--- src/rtl/stopwatch_mode_controller.sv ---
`default_nettype none
// ============================================================================
//  Module      : stopwatch_mode_controller
//  Description : Debounces the two active-low mode keys, steps a 4-state
//                mode FSM, divides the clock into a 1 s tick and issues one
//                clear/inc/dec command per tick to the external counter.
//  Revision    : 1.0 - initial release
// ============================================================================
module stopwatch_mode_controller #(
  parameter logic [25:0] TICK_INTERVAL   = 26'd49_999_999,
  parameter logic [19:0] DEBOUNCE_CYCLES = 20'd999_999
) (
  input  logic        in_clk,
  input  logic        global_reset,
  input  logic        in_button_up_n,
  input  logic        in_button_down_n,
  input  logic [15:0] in_count_value,
  output logic [1:0]  out_state,
  output logic        out_tick,
  output logic        out_cmd_clear,
  output logic        out_cmd_inc,
  output logic        out_cmd_dec,
  output logic        out_saturated
);

  localparam logic [1:0] c_ST_CLEAR      = 2'b00;
  localparam logic [1:0] c_ST_COUNT_UP   = 2'b01;
  localparam logic [1:0] c_ST_COUNT_DOWN = 2'b10;
  localparam logic [1:0] c_ST_HOLD       = 2'b11;

  // Index 0 is the up key, index 1 the down key.
  logic [1:0]  w_key_n;
  logic [1:0]  w_press;

  logic [1:0]  r_state;
  logic [25:0] r_presc;
  logic        r_tick;
  logic        r_cmd_clear;
  logic        r_cmd_inc;
  logic        r_cmd_dec;
  logic        r_saturated;

  logic        w_go_up;
  logic        w_go_down;
  logic        w_state_change;

  assign w_key_n = {in_button_down_n, in_button_up_n};

  for (genvar gi = 0; gi < 2; gi++) begin : g_button
    logic        r_sync1;
    logic        r_sync2;
    logic        r_level;
    logic        r_level_q;
    logic [19:0] r_db_cnt;
    logic        w_sample;

    // Synchronized key, flipped so that 1 means pressed.
    assign w_sample = ~r_sync2;

    // Synchronize the key and accept a new level only after it has held long enough.
    always_ff @(posedge in_clk) begin
      if (global_reset) begin
        r_sync1   <= 1'b1;
        r_sync2   <= 1'b1;
        r_level   <= 1'b0;
        r_level_q <= 1'b0;
        r_db_cnt  <= '0;
      end else begin
        r_sync1   <= w_key_n[gi];
        r_sync2   <= r_sync1;
        r_level_q <= r_level;
        if (w_sample == r_level) begin
          r_db_cnt <= '0;
        end else if (r_db_cnt == DEBOUNCE_CYCLES) begin
          r_level  <= w_sample;
          r_db_cnt <= '0;
        end else begin
          r_db_cnt <= r_db_cnt + 20'd1;
        end
      end
    end

    // Only the press edge matters; releases are ignored.
    assign w_press[gi] = r_level & ~r_level_q;
  end

  // Simultaneous up and down presses cancel; the ends of the mode range saturate.
  assign w_go_up        = w_press[0] & ~w_press[1] & (r_state != c_ST_HOLD);
  assign w_go_down      = w_press[1] & ~w_press[0] & (r_state != c_ST_CLEAR);
  assign w_state_change = w_go_up | w_go_down;

  // Mode FSM.
  always_ff @(posedge in_clk) begin
    if (global_reset) begin
      r_state <= c_ST_CLEAR;
    end else if (w_go_up) begin
      r_state <= r_state + 2'd1;
    end else if (w_go_down) begin
      r_state <= r_state - 2'd1;
    end
  end

  // Prescaler; a mode change restarts the tick period and suppresses a coincident tick.
  always_ff @(posedge in_clk) begin
    if (global_reset) begin
      r_presc <= '0;
      r_tick  <= 1'b0;
    end else if (w_state_change) begin
      r_presc <= '0;
      r_tick  <= 1'b0;
    end else if (r_presc == TICK_INTERVAL) begin
      r_presc <= '0;
      r_tick  <= 1'b1;
    end else begin
      r_presc <= r_presc + 26'd1;
      r_tick  <= 1'b0;
    end
  end

  // One command per tick, chosen from the mode held during the tick cycle.
  always_ff @(posedge in_clk) begin
    if (global_reset) begin
      r_cmd_clear <= 1'b0;
      r_cmd_inc   <= 1'b0;
      r_cmd_dec   <= 1'b0;
      r_saturated <= 1'b0;
    end else begin
      r_cmd_clear <= 1'b0;
      r_cmd_inc   <= 1'b0;
      r_cmd_dec   <= 1'b0;
      if (r_tick) begin
        case (r_state)
          c_ST_CLEAR: begin
            r_cmd_clear <= 1'b1;
            r_saturated <= 1'b0;
          end
          c_ST_COUNT_UP: begin
            if (in_count_value != 16'hFFFF) begin
              r_cmd_inc   <= 1'b1;
              r_saturated <= 1'b0;
            end else begin
              r_saturated <= 1'b1;
            end
          end
          c_ST_COUNT_DOWN: begin
            if (in_count_value != 16'h0000) begin
              r_cmd_dec   <= 1'b1;
              r_saturated <= 1'b0;
            end else begin
              r_saturated <= 1'b1;
            end
          end
          default: begin
            r_cmd_clear <= 1'b0;
          end
        endcase
      end
      // A mode change starts afresh, so any earlier blocked command is forgotten.
      if (w_state_change) begin
        r_saturated <= 1'b0;
      end
    end
  end

  assign out_state     = r_state;
  assign out_tick      = r_tick;
  assign out_cmd_clear = r_cmd_clear;
  assign out_cmd_inc   = r_cmd_inc;
  assign out_cmd_dec   = r_cmd_dec;
  assign out_saturated = r_saturated;

endmodule
`default_nettype wire

--- config.mk ---
export PLATFORM = asap7
export DESIGN_NAME = stopwatch_mode_controller
export DESIGN_NICKNAME = d
export VERILOG_FILES = /design/src/rtl/stopwatch_mode_controller.sv
export SDC_FILE = /design/constraint.sdc
export NUM_CORES = 1
export LEC_CHECK = 0
export BUFFER_PORTS_ARGS = -buffer_cell BUFx4_ASAP7_75t_R
export CORE_MARGIN = 0.5
export CORE_UTILIZATION = 45
export CORNER = TC
export CTS_CLUSTER_SIZE = 12
export DETAILED_ROUTE_END_ITERATION = 8
export GPL_TIMING_DRIVEN = 1
export HOLD_SLACK_MARGIN = 15.0
export SETUP_SLACK_MARGIN = 30.0
export SLEW_MARGIN = 20
export SYNTH_ARGS = -nofsm -noshare
export SYNTH_HDL_FRONTEND = slang
export SYNTH_SLANG_ARGS = --single-unit
export TNS_END_PERCENT = 50
--- constraint.sdc ---
# times in ps, capacitances in fF
create_clock -name in_clk -period 390 [get_ports in_clk]
set_input_delay 78 -clock in_clk [delete_from_list [all_inputs] [get_ports in_clk]]
set_output_delay 78 -clock in_clk [all_outputs]
set_load 2 [all_outputs]
==> flow_metrics.env, run 1 <==
export IMPL_status="complete, no violations"
export IMPL_ys_async_sr_fraction=0
export IMPL_min_period_ps=328
export IMPL_die_area_um2=136
export IMPL_area_delta_synth_final_pct=11.4
export IMPL_remaining_drc_errors=0
export IMPL_chipWidth_um=11.7
export IMPL_cts_hold_buf=0
export IMPL_fin_tns_setup_ps=0
export IMPL_clk_latency_ps=63
export IMPL_place_area_um2=55.5
export IMPL_hp_start="global_reset"
export IMPL_gp_congestion=0.525
export IMPL_rows=39
export IMPL_cts_max_path_buffers=2
export IMPL_fmax_mhz=3040
export IMPL_drive_above_1_share=0.273
export IMPL_routed_via_density=6.44
export IMPL_finalCritPeriodShare=0.842
export IMPL_crit_type="reg -> reg"
export IMPL_worst_r2r_path_depth=5
export IMPL_crit_path_start_kind="flop"
export IMPL_synth_ff_type="DFFHQNx1"
export IMPL_wl_per_cell_um=1.52
export IMPL_top_layer="M5"
export IMPL_vdd_ir_drop_worst_mv=2.84
export IMPL_utilization=0.511
export IMPL_synthesis_instances=374
export IMPL_core_um2=112
export IMPL_cts_max_level=3
export IMPL_worstHoldPathType="in -> reg"
export IMPL_start_util=0.459
export IMPL_ios=27
export IMPL_io_buffers=26
export IMPL_synth_nets=394
export IMPL_worstReg2RegStart="r_presc[0]$_SDFF_PP0_"
export IMPL_hold_ws_ps=36.7
export IMPL_ys_seq_elements=81
export IMPL_syn_avg_cell_area_um2=0.137
export IMPL_ys_seq_area_frac=0.460
export IMPL_overflow=0
export IMPL_fin_worst_skew_ps=4.22
export IMPL_synthesis_area_um2=51.4
export IMPL_max_stage_delay_ps=72
export IMPL_vias=3124
export IMPL_drv_slew=0
export IMPL_diodes=0
export IMPL_clk_pin_slew_ps=24
export IMPL_power_density_nw_per_um2=7230
export IMPL_wl_m3_um=324
export IMPL_synth_largest_area_cell="DFFHQNx1"
export IMPL_synth_top_cell_area_share=0.460
export IMPL_hold_viol_final=0
export IMPL_cp_max_fo=11
export IMPL_slew_limit_headroom=0.582
export IMPL_cp_arrival_ps=381
export IMPL_r2r_slack_ps=62
export IMPL_synth_cell_type_count=27
export IMPL_nets=422
export IMPL_grt_pass1_wl_um=1300
export IMPL_dr_pass1_iters=3
export IMPL_maxCapViolations=0
export IMPL_worst_ep_required_time_ps=442
export IMPL_wl_m4_um=35
export IMPL_tightest_slew_ps=134
export IMPL_crit_path_frequent_cell="OR4x1"
export IMPL_cts_tree="built"
export IMPL_grt_max_degree=21
export IMPL_grt_pass1_vias=3065
export IMPL_postLayoutCellArea_um2=57.2
export IMPL_place_inst=469
export IMPL_yosys_warnings=1
export IMPL_postCtsSetupBuffers=0
export IMPL_end_kind="flop"
export IMPL_numClockSinks=81
export IMPL_die_h_um=11.7
export IMPL_ant_nets=0
export IMPL_final_cells=485
export IMPL_p_leak_nw=51.8
export IMPL_ctsResizeCount=0
export IMPL_cp_cell_sequence="OR4x1, OR4x1, OR3x1, XOR2x2, AND2x2"
export IMPL_crit_slowest_cell="OR4x1"
export IMPL_cts_buffers=9
export IMPL_rsz0062_at_grt="no"
export IMPL_setup_viol=0
export IMPL_grtUsageTotal=0.0722
export IMPL_cts_root_buf="BUFx4"
export IMPL_drt_iter0_drc=82
export IMPL_setup_worst_path_end="r_presc[24]$_SDFF_PP0_"
export IMPL_hpwl_um=543
export IMPL_drt_total_wl_um=738
export IMPL_wl_m2_um=361
export IMPL_r2r_end="r_presc[24]$_SDFF_PP0_"
export IMPL_crit_start="r_presc[0]$_SDFF_PP0_"
export IMPL_yosys_top_cells_area="DFFHQNx1 46%, AND3x1 8.3%, NAND2x1 6.5%"
[where the power goes]
part / internal [mW] / switching, mW / total (mW)
clock network: 0.0722 / 0.0809 / 0.153
logic: 0.00781 / 0.00541 / 0.0133
registers: 0.246 / 0.00154 / 0.247
[cell usage in the layout (no fill, tap or decap), drive strengths merged]
cell	n
AO21	1
AND5	5
AND3	49
OR4	24
XOR2	12
OA21	2
AND4	8
OA211	8
DFFHQN	81
XNOR2	6
NOR2	9
BUF	44
OR5	7
OAI21	16
AND2	19
NOR3	1
NAND2	38
AO221	1
OR3	26
AOI21	3
AO32	1
AOI22	1
OR2	20
INV	25
[worst max-delay path: cells and delay by family, from the launching register on]
kind             cells  cell delay (ps)
AND/OR/NAND/NOR      4              208
flip-flops           1               69
XOR/XNOR             1               39
[flip-flops by register name, summed over array words and instances (netlist names)]
register and flops:
out_cmd_dec 1, out_tick 1, out_state 2, g_button.r_db_cnt 40
out_cmd_clear 1, g_button.r_level 2, g_button.r_level_q 2, r_presc 26
out_saturated 1, out_cmd_inc 1, g_button.r_sync2 2, g_button.r_sync1 2
[routing by layer]
layer / vias to the layer above / GRT usage
M2: 1651 / 0.184
M5: 0 / 0.0266
M6: 0 / 0
M1: 1366 / -
M7: - / 0
M4: 17 / 0.0225
M3: 90 / 0.125
[cells in the mapped netlist (7+ instances only)]
cell	instances
AND3x1	49
OR2x2	20
AND4x1	8
AND2x2	19
NOR2x1	9
DFFHQNx1	81
OR3x1	26
BUFx2	9
OR5x1	7
OA211x2	8
OR4x1	24
XOR2x2	12
NAND2x1	38
OAI21x1	16
INVx1	24
[layout make-up]
cell class                      count  area (um^2)
Fill cell                         579         54.8
Multi-Input combinational cell    257         25.7
Sequential cell                    81         23.6
Timing Repair Buffer               29         2.92
Tap cell                           78         2.27
Clock buffer                       15         1.62
Inverter                           24         1.05
Clock inverter                      1       0.0729
[through the flow]
stage | total power [mW] | setup WS, ps
finish | 0.414 | 61.6
global route | 0.423 | 48.9
CTS | 0.416 | 59.7
detailed placement | 0.271 | 59.1
global placement | 0.271 | 64.8
floorplan | 0.265 | 89.6
[kinds of logic (layout without fill, tap and decap cells)]
kind of cell / count (synthesis) / after routing / share of synthesized area
simple gates: 206 / 206 / 0.368
flops: 81 / 81 / 0.460
buf+inv: 36 / 69 / 0.0406
compound gates: 33 / 33 / 0.0749
xor+xnor: 18 / 18 / 0.0565
[how the worst min path moves through the flow]
stage	slack, ps	cells after the start	endpoint
floorplan	46	1	g_button[0].r_sync2$_SDFF_PP1_
global placement	47	1	g_button[0].r_sync2$_SDFF_PP1_
detailed placement	48	1	g_button[0].r_sync2$_SDFF_PP1_
CTS	35	2	out_state[1]$_SDFFE_PP0P_
global route	34	2	out_state[1]$_SDFFE_PP0P_
finish	37	2	out_state[1]$_SDFFE_PP0P_
No activity file was read; power rests on OpenSTA's default activity.
==> run 2, diff against run 1 <==
- ABC_AREA: not set -> 1
- clock period: 390 -> 320 ps (I/O delays scaled with it)
==> run 2 against run 1 <==
Against the previous run: highest routed layer unchanged; worst hold slack got worse by 11 ps; setup slack worse by 20 ps; area after synthesis is 42% higher; critical path type unchanged; utilization shrank 0.46 points; die area rose by 38%; global-route usage fell by 0.12 points; sequential power up 22%; non-clock buffer count is the same; power grew 41%; synthesized cell count grew 51%; fmax is 18% higher; final area up 39%.
==> flow_metrics.env, run 2 <==
export IMPL_end_kind="flop"
export IMPL_vdd_ir_drop_worst_mv=2.56
export IMPL_hold_viol_final=0
export IMPL_chipWidth_um=13.7
export IMPL_finalCritPeriodShare=0.871
export IMPL_largest_register_ffs=40
export IMPL_ios=27
export IMPL_diodes=0
export IMPL_worstHoldPathType="in -> reg"
export IMPL_p_int_mw=0.459
export IMPL_overflow=0
export IMPL_fill_cells=844
export IMPL_rsz0062_at_grt="no"
export IMPL_die_h_um=13.7
export IMPL_final_common_cell="NOR2x1"
export IMPL_ys_seq_area_frac=0.324
export IMPL_fin_tns_setup_ps=0
export IMPL_maxCapViolations=0
export IMPL_cts_max_path_buffers=2
export IMPL_core_um2=157
export IMPL_pre_cts_ws_ps=41.5
export IMPL_utilization=0.506
export IMPL_drt_iter0_drc=43
export IMPL_synth_common_cells="102 x NOR2x1, 81 x DFFHQNx1, 80 x NAND2x1"
export IMPL_io_buffers=26
export IMPL_synth_top_cell_area_share=0.324
export IMPL_status="complete, no violations"
export IMPL_drt_total_wl_um=1020
export IMPL_yosysMostFrequentCell="NOR2x1"
export IMPL_worst_ep_required_time_ps=371
export IMPL_synthesis_area_um2=72.9
export IMPL_clk_pin_slew_ps=26
export IMPL_grt_max_degree=26
export IMPL_grt_pass1_vias=4159
export IMPL_syn_avg_cell_area_um2=0.129
export IMPL_r2r_slack_ps=41
export IMPL_regArea_um2=23.6
export IMPL_tightest_slew_ps=89.0
export IMPL_slew_limit_headroom=0.722
export IMPL_synth_ff_type="DFFHQNx1"
export IMPL_grtUsageTotal=0.0711
export IMPL_ant_nets=0
export IMPL_ys_seq_elements=81
export IMPL_area_delta_synth_final_pct=8.94
export IMPL_vias=4182
export IMPL_cts_max_level=3
export IMPL_min_path_cells=2
export IMPL_nets=615
export IMPL_worst_r2r_path_depth=6
export IMPL_fin_worst_skew_ps=3.89
export IMPL_crit_path_start_kind="flop"
export IMPL_multi_input_comb_area_um2=44.5
export IMPL_reg_top3="g_button.r_db_cnt: 40 flops, r_presc: 26 flops"
export IMPL_synth_cell_type_count=29
export IMPL_cp_arrival_ps=330
export IMPL_hpwl_um=787
export IMPL_largest_register="g_button.r_db_cnt"
export IMPL_layout_setup_ws_ps=41.2
export IMPL_die_area_um2=188
export IMPL_clk_latency_ps=65
export IMPL_grt_pass1_wl_um=1780
export IMPL_p_clk_frac=0.441
export IMPL_power_density_nw_per_um2=7320
export IMPL_ys_async_sr_fraction=0
export IMPL_p_leak_nw=66.2
export IMPL_cp_max_fo=7
export IMPL_routed_via_density=6.04
export IMPL_swShare=0.211
export IMPL_drive_above_1_share=0.258
export IMPL_cts_tree="built"
export IMPL_yosys_top_cells_area="DFFHQNx1 32%, NOR2x1 12%, NAND2x1 9.6%"
export IMPL_p_comb_frac=0.041
export IMPL_crit_type="reg -> reg"
export IMPL_switchingPower_mw=0.123
export IMPL_start_util=0.465
export IMPL_synth_nets=584
export IMPL_cts_root_buf="BUFx4"
export IMPL_dr_pass1_iters=3
export IMPL_cts_buffers=9
export IMPL_wl_per_cell_um=1.47
export IMPL_remaining_drc_errors=0
export IMPL_fmax_mhz=3590
export IMPL_synthesis_instances=564
export IMPL_setup_viol=0
export IMPL_rows=46
export IMPL_pwr_share_seq=0.518
export IMPL_drv_slew=0
export IMPL_synth_largest_area_cell="DFFHQNx1"
export IMPL_numClockSinks=81
export IMPL_min_period_ps=279
export IMPL_yosys_warnings=1
export IMPL_finalPower_mw=0.582
export IMPL_hold_ws_ps=26.1
export IMPL_layout_common_cells="102 x NOR2x1, 81 x DFFHQNx1, 79 x NAND2x1, 67 x INVx1, 35 x BUFx4"
export IMPL_gp_congestion=0.491
-- run 2: critical path, cell delays in order, from the launching register on --
cell      delay [ps]
DFFHQNx1          74
NOR2x2            26
NAND2x2           30
NOR2x2            35
NAND2x1           40
XNOR2x2           45
NOR2x2            10
-- run 2: per-layer routing --
metal | global-route usage | routed length, um | vias up
M7 | 0 | 0 | -
M6 | 0 | 0 | 0
M5 | 0.0245 | 26 | 0
M4 | 0.0183 | 31 | 36
M3 | 0.143 | 507 | 91
M2 | 0.160 | 453 | 2245
M1 | - | - | 1810
-- run 2: cell families (layout without fill, tap and decap cells) --
kind of cell,after synthesis,in the layout,synth area share
XOR/XNOR,32,32,0.0704
AO/OA/AOI/OAI,56,56,0.0858
flip-flops,81,81,0.324
buffers and inverters,80,116,0.0666
AND/OR/NAND/NOR,315,315,0.453
-- run 2: power by group through the flow --
stage          clock network, mW  registers [mW]  logic (mW)
2_1_floorplan                  0           0.314      0.0185
3_3_place_gp                   0           0.314      0.0237
3_5_place_dp                   0           0.315      0.0239
4_1_cts                    0.260           0.302      0.0240
5_1_grt                    0.270           0.301      0.0247
6_report                   0.256           0.301      0.0238
-- run 2: repair_timing --
| item | 4_1_cts | 5_1_grt |
|---|---|---|
| hold buffers | 0 | 0 |
| gates resized for setup | 0 | 1 |
| setup endpoints to repair | 0 | 1 |
| setup buffers | 0 | 0 |
-- run 2: layout make-up --
cell class / instances / share of cell area
Sequential cell: 81 / 0.297
Clock buffer: 15 / 0.0301
Tap cell: 92 / 0.0338
Clock inverter: 1 / 0.000918
Multi-Input combinational cell: 403 / 0.560
Timing Repair Buffer: 29 / 0.0374
Inverter: 71 / 0.0402
-- run 2: final timing paths --
path | from | to
worst max-delay path | r_presc[0]$_SDFF_PP0_ | r_presc[15]$_SDFF_PP0_
worst min-delay path | global_reset | g_button[1].r_level_q$_SDFF_PP0_
worst max register to register | r_presc[0]$_SDFF_PP0_ | r_presc[15]$_SDFF_PP0_
worst min register to register | g_button[1].r_sync1$_SDFF_PP1_ | g_button[1].r_sync2$_SDFF_PP1_
-- run 2: stage by stage --
step | instances | area (um^2)
6_report | 692 | 79.4
5_1_grt | 692 | 79.4
4_1_cts | 692 | 79.4
3_5_place_dp | 676 | 76.9
3_3_place_gp | 676 | 76.9
2_1_floorplan | 564 | 72.9
==> run 3, diff against run 2 <==
- RECOVER_POWER: not set -> 25
- clock period: 320 -> 339 ps (I/O delays scaled with it)
==> run 3 against run 2 <==
Against the previous run: sequential share of layout area rose by 0.53 points; combinational power fell by 5%; largest power group unchanged; non-clock buffer count rose by 1; highest routed layer unchanged; sequential cell count did not move; critical endpoint is now r_presc[17]$_SDFF_PP0_; global-route usage fell by 0.17 points; wire length fell by 2.5%; final area fell by 1.7%; setup slack improved by 2.0 ps; clock-buffer cell count fell by 4; first-iteration DRC count rose by 47%; via count fell by 1.9%; clock power fell by 40%.
==> flow_metrics.env, run 3 (synthesis gave the netlist of run 2 again) <==
export IMPL_numClockSinks=81
export IMPL_overflow=0
export IMPL_remaining_drc_errors=0
export IMPL_hpwl_um=794
export IMPL_ios=27
export IMPL_cts_hold_buf=0
export IMPL_maxCapViolations=0
export IMPL_p_leak_nw=64.1
export IMPL_status="complete, no violations"
export IMPL_cts_buffers=9
export IMPL_crit_path_start_kind="flop"
export IMPL_largest_register_ffs=40
export IMPL_drt_total_wl_um=994
export IMPL_crit_type="reg -> reg"
export IMPL_setup_viol=0
export IMPL_final_common_cell="NOR2x1"
export IMPL_drv_slew=0
export IMPL_cts_max_path_buffers=2
export IMPL_worst_r2r_path_depth=8
export IMPL_dr_pass1_iters=2
export IMPL_tightest_slew_ps=87.7
export IMPL_cp_max_fo=11
export IMPL_rows=46
export IMPL_cts_root_buf="BUFx4"
export IMPL_vias=4103
export IMPL_diodes=0
export IMPL_core_um2=157
export IMPL_finalCritPeriodShare=0.873
export IMPL_cts_tree="built"
export IMPL_clk_pin_slew_ps=24
export IMPL_fmax_mhz=3380
export IMPL_fin_worst_skew_ps=4.58
export IMPL_die_h_um=13.7
export IMPL_gp_congestion=0.496
export IMPL_die_area_um2=188
export IMPL_cp_arrival_ps=353
export IMPL_ant_nets=0
export IMPL_grt_pass1_wl_um=1750
export IMPL_postCtsSetupBuffers=0
export IMPL_crit_path_frequent_cell="NAND2x1"
export IMPL_clk_latency_ps=64
export IMPL_r2r_slack_ps=43
export IMPL_place_area_um2=77.1
export IMPL_ctsResizeCount=0
export IMPL_slew_limit_headroom=0.726
export IMPL_r2r_end="r_presc[17]$_SDFF_PP0_"
export IMPL_grtUsageTotal=0.0693
export IMPL_area_delta_synth_final_pct=7.04
export IMPL_largest_register="g_button.r_db_cnt"
export IMPL_cp_cell_sequence="INVx3, NAND2x1, NAND2x1, NOR2x2, NOR3x1, NAND2x2, BUFx6f, NOR2x1"
export IMPL_vdd_ir_drop_worst_mv=1.60
export IMPL_finalPower_mw=0.461
export IMPL_wl_per_cell_um=1.44
export IMPL_postLayoutCellArea_um2=78.0
export IMPL_utilization=0.497
export IMPL_chipWidth_um=13.7
export IMPL_cts_max_level=3
export IMPL_worst_ep_required_time_ps=397
export IMPL_start_util=0.465
export IMPL_max_stage_delay_ps=71
export IMPL_routed_via_density=5.94
export IMPL_hp_start="in_button_down_n"
export IMPL_nets=616
export IMPL_min_path_cells=2
export IMPL_hold_viol_final=0
export IMPL_grt_pass1_vias=4117
export IMPL_io_buffers=26
export IMPL_reg_top3="g_button.r_db_cnt: 40 flops, r_presc: 26 flops"
export IMPL_crit_start="g_button[0].r_level$_SDFFE_PP0P_"
export IMPL_fin_tns_setup_ps=0
export IMPL_drt_iter0_drc=63
export IMPL_rsz0062_at_grt="no"
export IMPL_worstReg2RegStart="g_button[0].r_level$_SDFFE_PP0P_"
export IMPL_end_kind="flop"
export IMPL_drive_above_1_share=0.249
export IMPL_power_density_nw_per_um2=5910
export IMPL_crit_slowest_cell="DFFHQNx1"
export IMPL_grt_max_degree=20
export IMPL_hold_end="g_button[1].r_sync1$_SDFF_PP1_"
export IMPL_worstHoldPathType="in -> reg"
export IMPL_layout_common_cells="102 x NOR2x1, 83 x NAND2x1, 81 x DFFHQNx1, 67 x INVx1, 34 x BUFx4"
export IMPL_min_period_ps=296
-- run 3: worst max-delay path: cells and delay by family (launching register included) --
family                 cells  cell delay (ps)
buffers and inverters      2               56
DFF                        1               71
and+or+nand+nor            6              157
-- run 3: final cells by class --
type | instances | area (um^2)
multi-input combinational | 403 | 44.1
clock inverter | 3 | 0.219
tap | 92 | 2.68
clock buffer | 11 | 1.11
inverter | 71 | 3.19
timing repair buffer | 30 | 3.09
sequential | 81 | 23.6
fill | 823 | 78.9
-- run 3: worst max-delay path by stage --
stage                             end  slack (ps)  depth (start not counted)
2_1_floorplan  r_presc[13]$_SDFF_PP0_          86                          6
4_1_cts        r_presc[25]$_SDFF_PP0_          60                          7
3_3_place_gp   r_presc[25]$_SDFF_PP0_          64                          8
6_report       r_presc[17]$_SDFF_PP0_          43                          8
5_1_grt        r_presc[19]$_SDFF_PP0_          30                          8
3_5_place_dp   r_presc[25]$_SDFF_PP0_          59                          7
-- run 3: layer usage --
layer | GRT usage | part of all wire | vias up | wire length (um)
M4 | 0.0150 | 0.035 | 36 | 35
M1 | - | - | 1811 | -
M3 | 0.138 | 0.49 | 86 | 489
M6 | 0 | 0 | 0 | 0
M7 | 0 | 0 | - | 0
M5 | 0.0256 | 0.029 | 0 | 29
M2 | 0.158 | 0.44 | 2170 | 440
-- run 3: power by group --
part	internal (mW)	switching [mW]	total [mW]
Combinational	0.0104	0.0120	0.0225
Sequential	0.283	0.00194	0.285
Clock	0.0597	0.0940	0.154
-- run 3: per-stage QoR --
stage	setup WS, ps	instances	hold WS (ps)
global route	29.8	691	26.0
finish	43.2	691	31.8
global placement	64.3	677	45.9
floorplan	86.3	564	45.7
detailed placement	59.1	677	46.2
CTS	60.0	691	28.3
